===== src/rtl/mem_arbiter.sv =====
// -----------------------------------------------------------------------------
// mem_arbiter
//
// Shares a single RAM port between the icache fill port and the dcache
// fill/writeback port of one CPU. One requester is granted at a time and the
// grant is held until the RAM reports ACCESS, reports ERROR, times out, or the
// requester withdraws. dcache has priority; a starvation counter forces an
// icache grant after STARVE_LIMIT consecutive dcache grants taken while iREN
// was pending. Every transaction is followed by one IDLE turnaround cycle.
//
// Optional build macro:
//   MEM_ARB_STATS_EN  adds saturating counters igrants/dgrants/aborts.
//
// Parameters:
//   STARVE_LIMIT  dcache grants allowed while iREN waits (must fit in CW bits)
//   TIMEOUT       grant cycles without ACCESS before the grant is aborted
//   CW            width of the timeout, starvation and stats counters
//
// Ports:
//   CLK, nRST             clock, synchronous active-low reset
//   iREN, iaddr           icache read request / word address
//   iwait, iload          icache wait (low one cycle on completion) / data
//   dREN, dWEN            dcache read / write request (write wins)
//   daddr, dstore         dcache word address / write data
//   dwait, dload          dcache wait (low one cycle on completion) / data
//   ramREN, ramWEN        RAM read / write enable
//   ramaddr, ramstore     RAM address / write data
//   ramload, ramstate     RAM read data / status (FREE, BUSY, ACCESS, ERROR)
//   merr                  sticky error flag (RAM ERROR or timeout)
//   igrants, dgrants,     completed transactions per requester and aborted
//   aborts                grants (MEM_ARB_STATS_EN only)
// -----------------------------------------------------------------------------
module mem_arbiter #(
    parameter int unsigned STARVE_LIMIT = 4,
    parameter int unsigned TIMEOUT      = 255,
    parameter int unsigned CW           = 8
) (
    input  logic          CLK,
    input  logic          nRST,
    input  logic          iREN,
    input  logic [31:0]   iaddr,
    output logic          iwait,
    output logic [31:0]   iload,
    input  logic          dREN,
    input  logic          dWEN,
    input  logic [31:0]   daddr,
    input  logic [31:0]   dstore,
    output logic          dwait,
    output logic [31:0]   dload,
    output logic          ramREN,
    output logic          ramWEN,
    output logic [31:0]   ramaddr,
    output logic [31:0]   ramstore,
    input  logic [31:0]   ramload,
    input  logic [1:0]    ramstate,
    output logic          merr
`ifdef MEM_ARB_STATS_EN
    ,
    output logic [CW-1:0] igrants,
    output logic [CW-1:0] dgrants,
    output logic [CW-1:0] aborts
`endif
);

    localparam logic [1:0] RS_ACCESS = 2'd2;
    localparam logic [1:0] RS_ERROR  = 2'd3;

    typedef enum logic [1:0] {
        IDLE   = 2'd0,
        DGRANT = 2'd1,
        IGRANT = 2'd2
    } state_t;

    state_t        state_q;
    logic [CW-1:0] starve_q;
    logic [CW-1:0] tcnt_q;
    logic          merr_q;

    logic [CW-1:0] starve_d;
    logic [CW-1:0] tcnt_d;

    logic          d_req;
    logic          g_req;
    logic          in_grant;
    logic          access;
    logic          done;
    logic          fault;
    logic          withdraw;

    // Increment that holds once the limit is reached.
    function automatic logic [CW-1:0] sat_inc(input logic [CW-1:0] v,
                                              input logic [CW-1:0] lim);
        return (v >= lim) ? v : v + CW'(1);
    endfunction

    assign d_req    = dREN | dWEN;
    assign in_grant = (state_q == DGRANT) || (state_q == IGRANT);
    // Request line of whichever requester currently holds the grant.
    assign g_req    = (state_q == DGRANT) ? d_req :
                      (state_q == IGRANT) ? iREN  : 1'b0;
    assign access   = (ramstate == RS_ACCESS);
    assign done     = g_req & access;
    // A timeout is handled exactly like a RAM ERROR; ACCESS in the same
    // cycle still counts as a completion.
    assign fault    = g_req & ~access &
                      ((ramstate == RS_ERROR) || (tcnt_q == CW'(TIMEOUT)));
    assign withdraw = in_grant & ~g_req;

    assign starve_d = sat_inc(starve_q, CW'(STARVE_LIMIT));
    assign tcnt_d   = sat_inc(tcnt_q, '1);

    assign iload = ramload;
    assign dload = ramload;
    assign merr  = merr_q;

    // RAM side and wait outputs are decoded from the current state. Enables
    // follow the live request so a withdrawal drops them in the same cycle.
    always_comb begin
        iwait    = 1'b1;
        dwait    = 1'b1;
        ramREN   = 1'b0;
        ramWEN   = 1'b0;
        ramaddr  = '0;
        ramstore = '0;
        case (state_q)
            DGRANT: begin
                ramaddr = daddr;
                if (dWEN) begin
                    ramWEN   = 1'b1;
                    ramstore = dstore;
                end else begin
                    ramREN = dREN;
                end
                dwait = ~done;
            end
            IGRANT: begin
                ramaddr = iaddr;
                ramREN  = iREN;
                iwait   = ~done;
            end
            default: ;
        endcase
    end

`ifdef MEM_ARB_STATS_EN
    logic [CW-1:0] igrants_q;
    logic [CW-1:0] dgrants_q;
    logic [CW-1:0] aborts_q;

    assign igrants = igrants_q;
    assign dgrants = dgrants_q;
    assign aborts  = aborts_q;

    always_ff @(posedge CLK) begin
        if (!nRST) begin
            igrants_q <= '0;
            dgrants_q <= '0;
            aborts_q  <= '0;
        end else begin
            if (done && state_q == DGRANT) dgrants_q <= sat_inc(dgrants_q, '1);
            if (done && state_q == IGRANT) igrants_q <= sat_inc(igrants_q, '1);
            if (withdraw || fault)         aborts_q  <= sat_inc(aborts_q, '1);
        end
    end
`endif

    always_ff @(posedge CLK) begin
        if (!nRST) begin
            state_q  <= IDLE;
            starve_q <= '0;
            tcnt_q   <= '0;
            merr_q   <= 1'b0;
        end else begin
            case (state_q)
                IDLE: begin
                    tcnt_q <= '0;
                    if (iREN && starve_q == CW'(STARVE_LIMIT)) begin
                        state_q  <= IGRANT;
                        starve_q <= '0;
                    end else if (d_req) begin
                        state_q  <= DGRANT;
                        // Only dcache wins taken over a waiting icache count.
                        starve_q <= iREN ? starve_d : '0;
                    end else if (iREN) begin
                        state_q  <= IGRANT;
                        starve_q <= '0;
                    end else begin
                        starve_q <= '0;
                    end
                end
                DGRANT, IGRANT: begin
                    if (!access) tcnt_q <= tcnt_d;
                    if (fault)   merr_q <= 1'b1;
                    // Completion, error/timeout and withdrawal all return to
                    // IDLE, which provides the turnaround cycle.
                    if (done || fault || withdraw) state_q <= IDLE;
                end
                default: state_q <= IDLE;
            endcase
        end
    end

endmodule


===== config.mk =====
export PLATFORM = ihp-sg13g2
export DESIGN_NAME = mem_arbiter
export DESIGN_NICKNAME = d
export VERILOG_FILES = /design/src/rtl/mem_arbiter.sv
export SDC_FILE = /design/constraint.sdc
export NUM_CORES = 1
export LEC_CHECK = 0
export BUFFER_PORTS_ARGS = -buffer_cell sg13g2_buf_2
export CAP_MARGIN = 20
export CORE_UTILIZATION = 32
export CTS_CLUSTER_DIAMETER = 120
export DETAILED_ROUTE_END_ITERATION = 16
export PLACE_DENSITY = 0.8
export SYNTH_ARGS = -nofsm -noshare
export SYNTH_HDL_FRONTEND = slang
export SYNTH_SLANG_ARGS = --single-unit

===== constraint.sdc =====
create_clock -name CLK -period 1 [get_ports CLK]
set_input_delay 0.15 -clock CLK [delete_from_list [all_inputs] [get_ports CLK]]
set_output_delay 0.15 -clock CLK [all_outputs]
set_load 0.05 [all_outputs]

==> results of run 1 <==
[cell usage in the layout, fill, tap and decap left out, types with 12 or more instances in the layout]
cell      synthesis  routed
buf_2             7     115
dfrbpq_1         19      17
a22oi_1          33      33
buf_1            72      30
tiehi             1      19
inv_1            39      16
buf_8             1      82
inv_2             0      24
o21ai_1          12      12
and2_2            0      34
[metrics by stage]
step | cell area, um^2 | TNS [ns] | hold slack (ns)
floorplan | 3730 | -1.82 | 0.252
global placement | 5100 | -1.81 | 0.262
detailed placement | 5100 | -4.05 | 0.267
CTS | 6790 | -8.81 | 0.190
global route | 6870 | -14.57 | 0.201
finish | 6870 | -9.87 | 0.195
[per-layer routing]
| metal | track usage [%] | up-vias |
|---|---|---|
| Metal4 | 1.61 | 9 |
| Metal2 | 29.2 | 1235 |
| Metal5 | 0 | - |
| Metal1 | - | 1300 |
| Metal3 | 10.6 | 141 |
[power by group]
| group | switching (mW) | internal, mW | total, mW |
|---|---|---|---|
| clock network | 0.171 | 0.187 | 0.357 |
| logic | 0.705 | 0.812 | 1.52 |
| registers | 0.00943 | 1.05 | 1.06 |
| total | 0.885 | 2.05 | 2.93 |
[kinds of logic (layout without fill, tap and decap cells)]
kind of cell	Yosys count	in the layout	synth area share, %
xor gates and xnor gates	1	1	0.428
other	1	19	0.214
AOI/OAI and AO/OA	62	62	18.9
buffers and inverters	120	285	24.6
and+or+nand+nor	98	98	26.8
DFF	19	19	27.4
muxes	3	3	1.60
[cell usage after synthesis, drive strengths merged]
cell type,number
and4,2
a21oi,14
nor4,1
a22oi,33
nor3,3
nand4,4
inv,39
a221oi,2
a21o,1
nand2,12
and2,42
mux2,3
nor2,10
o21ai,12
buf,81
nor2b,4
dfrbpq,19
nand2b,4
or4,1
or2,3
tiehi,1
and3,2
nand3b,1
xnor2,1
nand3,9
[final timing paths]
kind / startpoint / end / slack, ns / cells after the start
max: state_q[0]$_SDFFE_PN0P_ / ramstore[19] / -0.18 / 6
min: nRST / state_q[0]$_SDFFE_PN0P_ / 0.19 / 3
max reg2reg: state_q[0]$_SDFFE_PN0P_ / tcnt_q[4]$_SDFFE_PN0P_ / -0.15 / 8
min reg2reg: starve_q[5]$_SDFFE_PN0P_ / starve_q[5]$_SDFFE_PN0P_ / 0.28 / 1
[timing repair]
action                                 CTS  global route
endpoints found under the hold margin    0             0
setup buffers                           22             4
cloned                                   0             0
gates resized for setup                190            18
pin swaps                               48            28
setup endpoints to repair               81            87
[registers in the layout, indices dropped and copies added, names as in the netlist]
register and count:
starve_q 8, merr 1, state_q 2, tcnt_q 8
[worst max-delay path: cells and delay by family (launching register included)]
kind          cells  cell delay (ns)
flops             1             0.20
buf+inv           3             0.27
simple gates      3             0.37
[area by class of cell]
type,instances,area [um^2],share of cell area [%]
repair buffers,240,3720,54.2
multi-input cells,164,1740,25.3
flip-flops and latches,19,934,13.6
tie cells,19,138,2.01
inverters,39,256,3.73
clock buffers,5,72.6,1.06
clock inverters,1,5.44,0.0793
==> impl_results.md, run 1 <==
* Clock latency on the worst-skew pair at ~0.19 ns
* CTS root buf: buf_4
* DIE AREA at approximately 19,000 um^2
* Layout area overhead at 102%
* Seq cells post-synth at 19
* Clk slew on worst S/H paths at 0.04 ns
* Largest fanout on the critical path at 8
* Fill cells at 471
* GRT Overall Usage at 9.68%
* CTS sink cnt at 19
* Initial core utilization at 33.6%
* Well Taps at 0
* Unique masters post-synth at 33
* Seq/Total Area, Yosys at approximately 27%
* CP peak stage delay at roughly 0.20 ns
* Final min period at 1.18 ns
* Status: finished, violations left
* Top cells by area, synth: dfrbpq_1, buf_1, and2_1
* Drt initial violations at around 180
* Post-synth top area share at between 20 and 30%
* Crit path max-delay cell type: dfrbpq_2
* Final Util at 68.0%
* Netlist Area Pre-Place at around 3400 um^2
* Critical Path RT at 0.85 ns
* Worst Clk Skew at 0.00114 ns
* Routed wl Metal4 at about 870 um
* WL Metal2 at 8.82 mm
* First-pass GRT wire length at around 20 mm
* Yosys top cell by area: dfrbpq_1
* Synth warnings at 1
* Hold Fails Final Rpt at 0
* Routed Antenna Nets at 0
* WL per Instance at 29.4 um
* RSZ-0062 raised after global routing: true
* IO buf count at 171
* DPL Wire Length at 10.8 mm
* Worst slack, placed at -0.104 ns
* Router iterations before antenna repair at 4
* Core Box Area at 10,100 um^2
* Max-slew violation count at 0
* Relative slew slack at around 90%
* Hold_buf cts at 0
* DRC at 0
* Clk buf depth at 2
* Die W at 138 um
* Mapped Cells at 304
* CTS tree: built
* Max-Cap Viols at 0
* Largest net degree at the start of global routing at 9
* Number of global-route vias before repair at approximately 2,600
* Final Non-Filler Cells at 487
* Via density at about 5.5
* Lkg Pwr at between 300 and 400 nW
* Worst setup margin at -0.178 ns
* Metal3 WL at 4.64 mm
* Remaining global-route overflow at 0
* Power per cell area at 427 nW/um^2
* Cell row count at 26
* Least-Margin Pin Slew at 0.203 ns
* IO Count at 268
* Violated checks: negative setup slack
* Global placement routability congestion at 0.569
* Max Used Layer: Metal5
* Nets@finish at 623
* Fin crit share at 118%
* Routed wire length at about 14 mm
* Worst path cell trace: nor2b_2 > and2_2 > buf_8 > buf_16 > and2_2 > buf_8
* Setup crit start kind: flop
* CTS buffer count at 5
* Worst EP arrival at 1.03 ns
* # setup viols final at 80
* Setup CP Type: flop to primary output
* Class of the worst hold path: input pin to flop
* Power, Total at 2.93 mW
* Initial antenna violation count at 0
* Placed Cells at 462
* Inserted Diodes at 0
* DR vias at 2,685
* Fmax at about 0.85 GHz
* Max VDD drop at roughly 5000 uV
* Max H-tree Level at 2
* Setup crit end kind: primary output
* Max-fanout violation count at 0
* Die height at between 100 and 150 um
* Layout cell share with drive strength beyond 1 at about three fifths
* Mean Syn Cell Area at 11.2 um^2
No activity file was read; power rests on OpenSTA's default activity.
==> run 2: changes to the inputs <==
RECOVER_POWER = 25   (was not set)
clock period = 0.9 ns   (was 1 ns; I/O delays follow)
==> run 2 against run 1 <==
Effect of this change: the flow still finishes with violations (negative setup slack); clock skew rose by 0.0072 ns; clock-buffer cell count grew 2; via count grew 8.1%; utilization shrank 0.84 points; setup slack worse by 0.094 ns; combinational power up 9.9%; routed wire length increased by 9.0%.
==> impl_results.md, run 2 (synthesized netlist as in run 1, its figures left out) <==
* Comb pwr share at 50.9% (-0.8 points)
* Max H-tree Level at 2 (unchanged)
* Remaining global-route overflow at 0 (unchanged)
* CTS tree: built
* Hold Fails Final Rpt at 0 (unchanged)
* Least-Margin Pin Slew at 0.171 ns (-0.0323 ns)
* Regs by FF count: starve_q: 8 flops, tcnt_q: 8 flops, state_q: 2 flops
* Clock latency on the worst-skew pair at 0.19 ns (about the same)
* Routed Antenna Nets at 0 (unchanged)
* Critical Path RT at 0.76 ns (-0.09 ns)
* Lkg Pwr at 308 nW (+1.7%)
* Router iterations before antenna repair at 4 (unchanged)
* RSZ-0062 raised after global routing: true
* IO Count at 268 (unchanged)
* Max VDD drop at 14,000 uV (+180%)
* Routed wire length at 15.6 mm (+9.0%)
* Drt initial violations at 295 (+62%)
* GRT Overall Usage at 10.6% (+0.95 points)
* CTS buffer count at 5 (unchanged)
* DRC at 0 (unchanged)
* Violated checks: negative setup slack
* Sw Pwr at 1.01 mW (+14%)
* DR vias at 2,902 (+8.1%)
* Clk slew on worst S/H paths at 0.05 ns (about the same)
* Sequential Power Share at 35.7% (-0.4 points)
* Well Taps at 0 (unchanged)
* DPL Wire Length at 11.2 mm (+3.7%)
* Core Box Area at 10,100 um^2 (unchanged)
* Die height at 138 um (unchanged)
* First-pass GRT wire length at 22.1 mm (+8.8%)
* Inserted Diodes at 0 (unchanged)
* Cell internal pwr at 2.27 mW (+11%)
* Design area at 6780 um^2 (-1.2%)
* Status: finished, violations left
* # setup viols final at 82 (+2.5%)
* Worst Clk Skew at 0.00833 ns (+0.00718 ns)
* Setup CP Type: flop to primary output
* Worst setup margin at -0.272 ns (-0.0944 ns)
* Largest net degree at the start of global routing at 9 (unchanged)
* Fin crit share at 130%
* Most common cell after layout, fill and taps aside: buf_2
* Clk network pwr share at 13.3% (+1.1 points)
* Number of global-route vias before repair at 2,663 (+1.2%)
* Clk buf depth at 2 (unchanged)
* Die W at 138 um (unchanged)
* Initial core utilization at 33.6% (unchanged)
* Max-fanout violation count at 0 (unchanged)
* Power per cell area at 483 nW/um^2 (+13%)
* Setup crit start kind: flop
* Fmax at 0.853 GHz
* Placed Area at 5080 um^2 (-0.32%)
* Worst slack, placed at -0.214 ns (-0.109 ns)
* Final min period at 1.17 ns
* Via density at 5.84 (+5.9%)
* Layout cell share with drive strength beyond 1 at 59.0% (-1.6 points)
* Cell row count at 26 (unchanged)
* Nets@finish at 631 (+1.3%)
* Largest fanout on the critical path at 8 (unchanged)
* Max-slew violation count at 0 (unchanged)
* Relative slew slack at 93.2% (+1.3 points)
* Worst EP arrival at 1.04 ns (about the same)
* Max-Cap Viols at 0 (unchanged)
* IO buf count at 171 (unchanged)
* Layout area overhead at 99.7%
* WL per Instance at 31.4 um (+6.8%)
* Initial antenna violation count at 0 (unchanged)
* DIE AREA at 19,000 um^2 (unchanged)
* CTS sink cnt at 19 (unchanged)
* Commonest cells after routing, fill and taps aside: buf_2, buf_8, buf_1, and2_2, a22oi_1
* Global placement routability congestion at 0.632 (+11%)
* Switching Fraction at 30.9% (+0.67 points)
* Class of the worst hold path: input pin to flop
* CTS root buf: buf_4
* Setup crit end kind: primary output
-- run 2: cell count changes in the layout (fill, tap and decap cells not counted), sizes merged --
cell  change
buf      +10
-- run 2: power by group through the flow --
| stage | clock network (mW) | logic (mW) | registers (mW) |
|---|---|---|---|
| 2_1_floorplan | 0 | 0.986 | 1.19 |
| 3_3_place_gp | 0 | 1.04 | 1.18 |
| 3_5_place_dp | 0 | 1.06 | 1.18 |
| 4_1_cts | 0.448 | 1.57 | 1.17 |
| 5_1_grt | 0.486 | 1.74 | 1.17 |
| 6_report | 0.437 | 1.67 | 1.17 |
-- run 2: per-layer routing --
layer | wire length [um] | track usage [%] | part of all wire [%]
Metal2 | 8560 | 30.5 | 55
Metal5 | 0 | 0 | 0
Metal3 | 5300 | 12.3 | 34
Metal4 | 1770 | 2.51 | 11
-- run 2: worst max-delay path, cell delays in order, from the launching register on --
cell,delay (ns)
dfrbpq_2,0.19
nor2b_2,0.12
and2_2,0.21
buf_8,0.12
and2_2,0.11
buf_8,0.09
-- run 2: through the flow --
stage | setup TNS (ns) | hold WS, ns | total power, mW | cells | utilization, %
2_1_floorplan | -6.51 | 0.252 | 2.17 | 322 | -
3_3_place_gp | -8.71 | 0.270 | 2.22 | 475 | 50.3
3_5_place_dp | -11.78 | 0.270 | 2.24 | 475 | 50.3
4_1_cts | -16.38 | 0.229 | 3.19 | 491 | 65.6
5_1_grt | -22.31 | 0.239 | 3.40 | 497 | 67.2
6_report | -16.83 | 0.227 | 3.28 | 497 | 67.2
-- run 2: worst paths after layout --
kind,start,endpoint,slack [ns],cells past startpoint
setup / recovery,state_q[0]$_SDFFE_PN0P_,ramstore[5],-0.27,5
hold / removal,nRST,starve_q[0]$_SDFFE_PN0P_,0.23,4
hold reg to reg,merr$_SDFFE_PN0P_,merr$_SDFFE_PN0P_,0.30,2
setup reg to reg,state_q[0]$_SDFFE_PN0P_,tcnt_q[4]$_SDFFE_PN0P_,-0.24,8
-- run 2: repair_timing --
item / CTS / global route
cloned: 0 / 0
setup buffers: 8 / 7
hold buffers: 0 / 0
endpoints found under the setup margin: 86 / 87
gates resized for setup: 182 / 14
pin swaps: 37 / 30
-- run 2: final cells by class --
cell class	instances	area, um^2
clock buffers	7	87.1
tie cells	19	138
flip-flops and latches	19	938
fillers	451	3310
multi-input cells	164	1720
clock inverters	1	5.44
inverters	39	269
repair buffers	248	3620
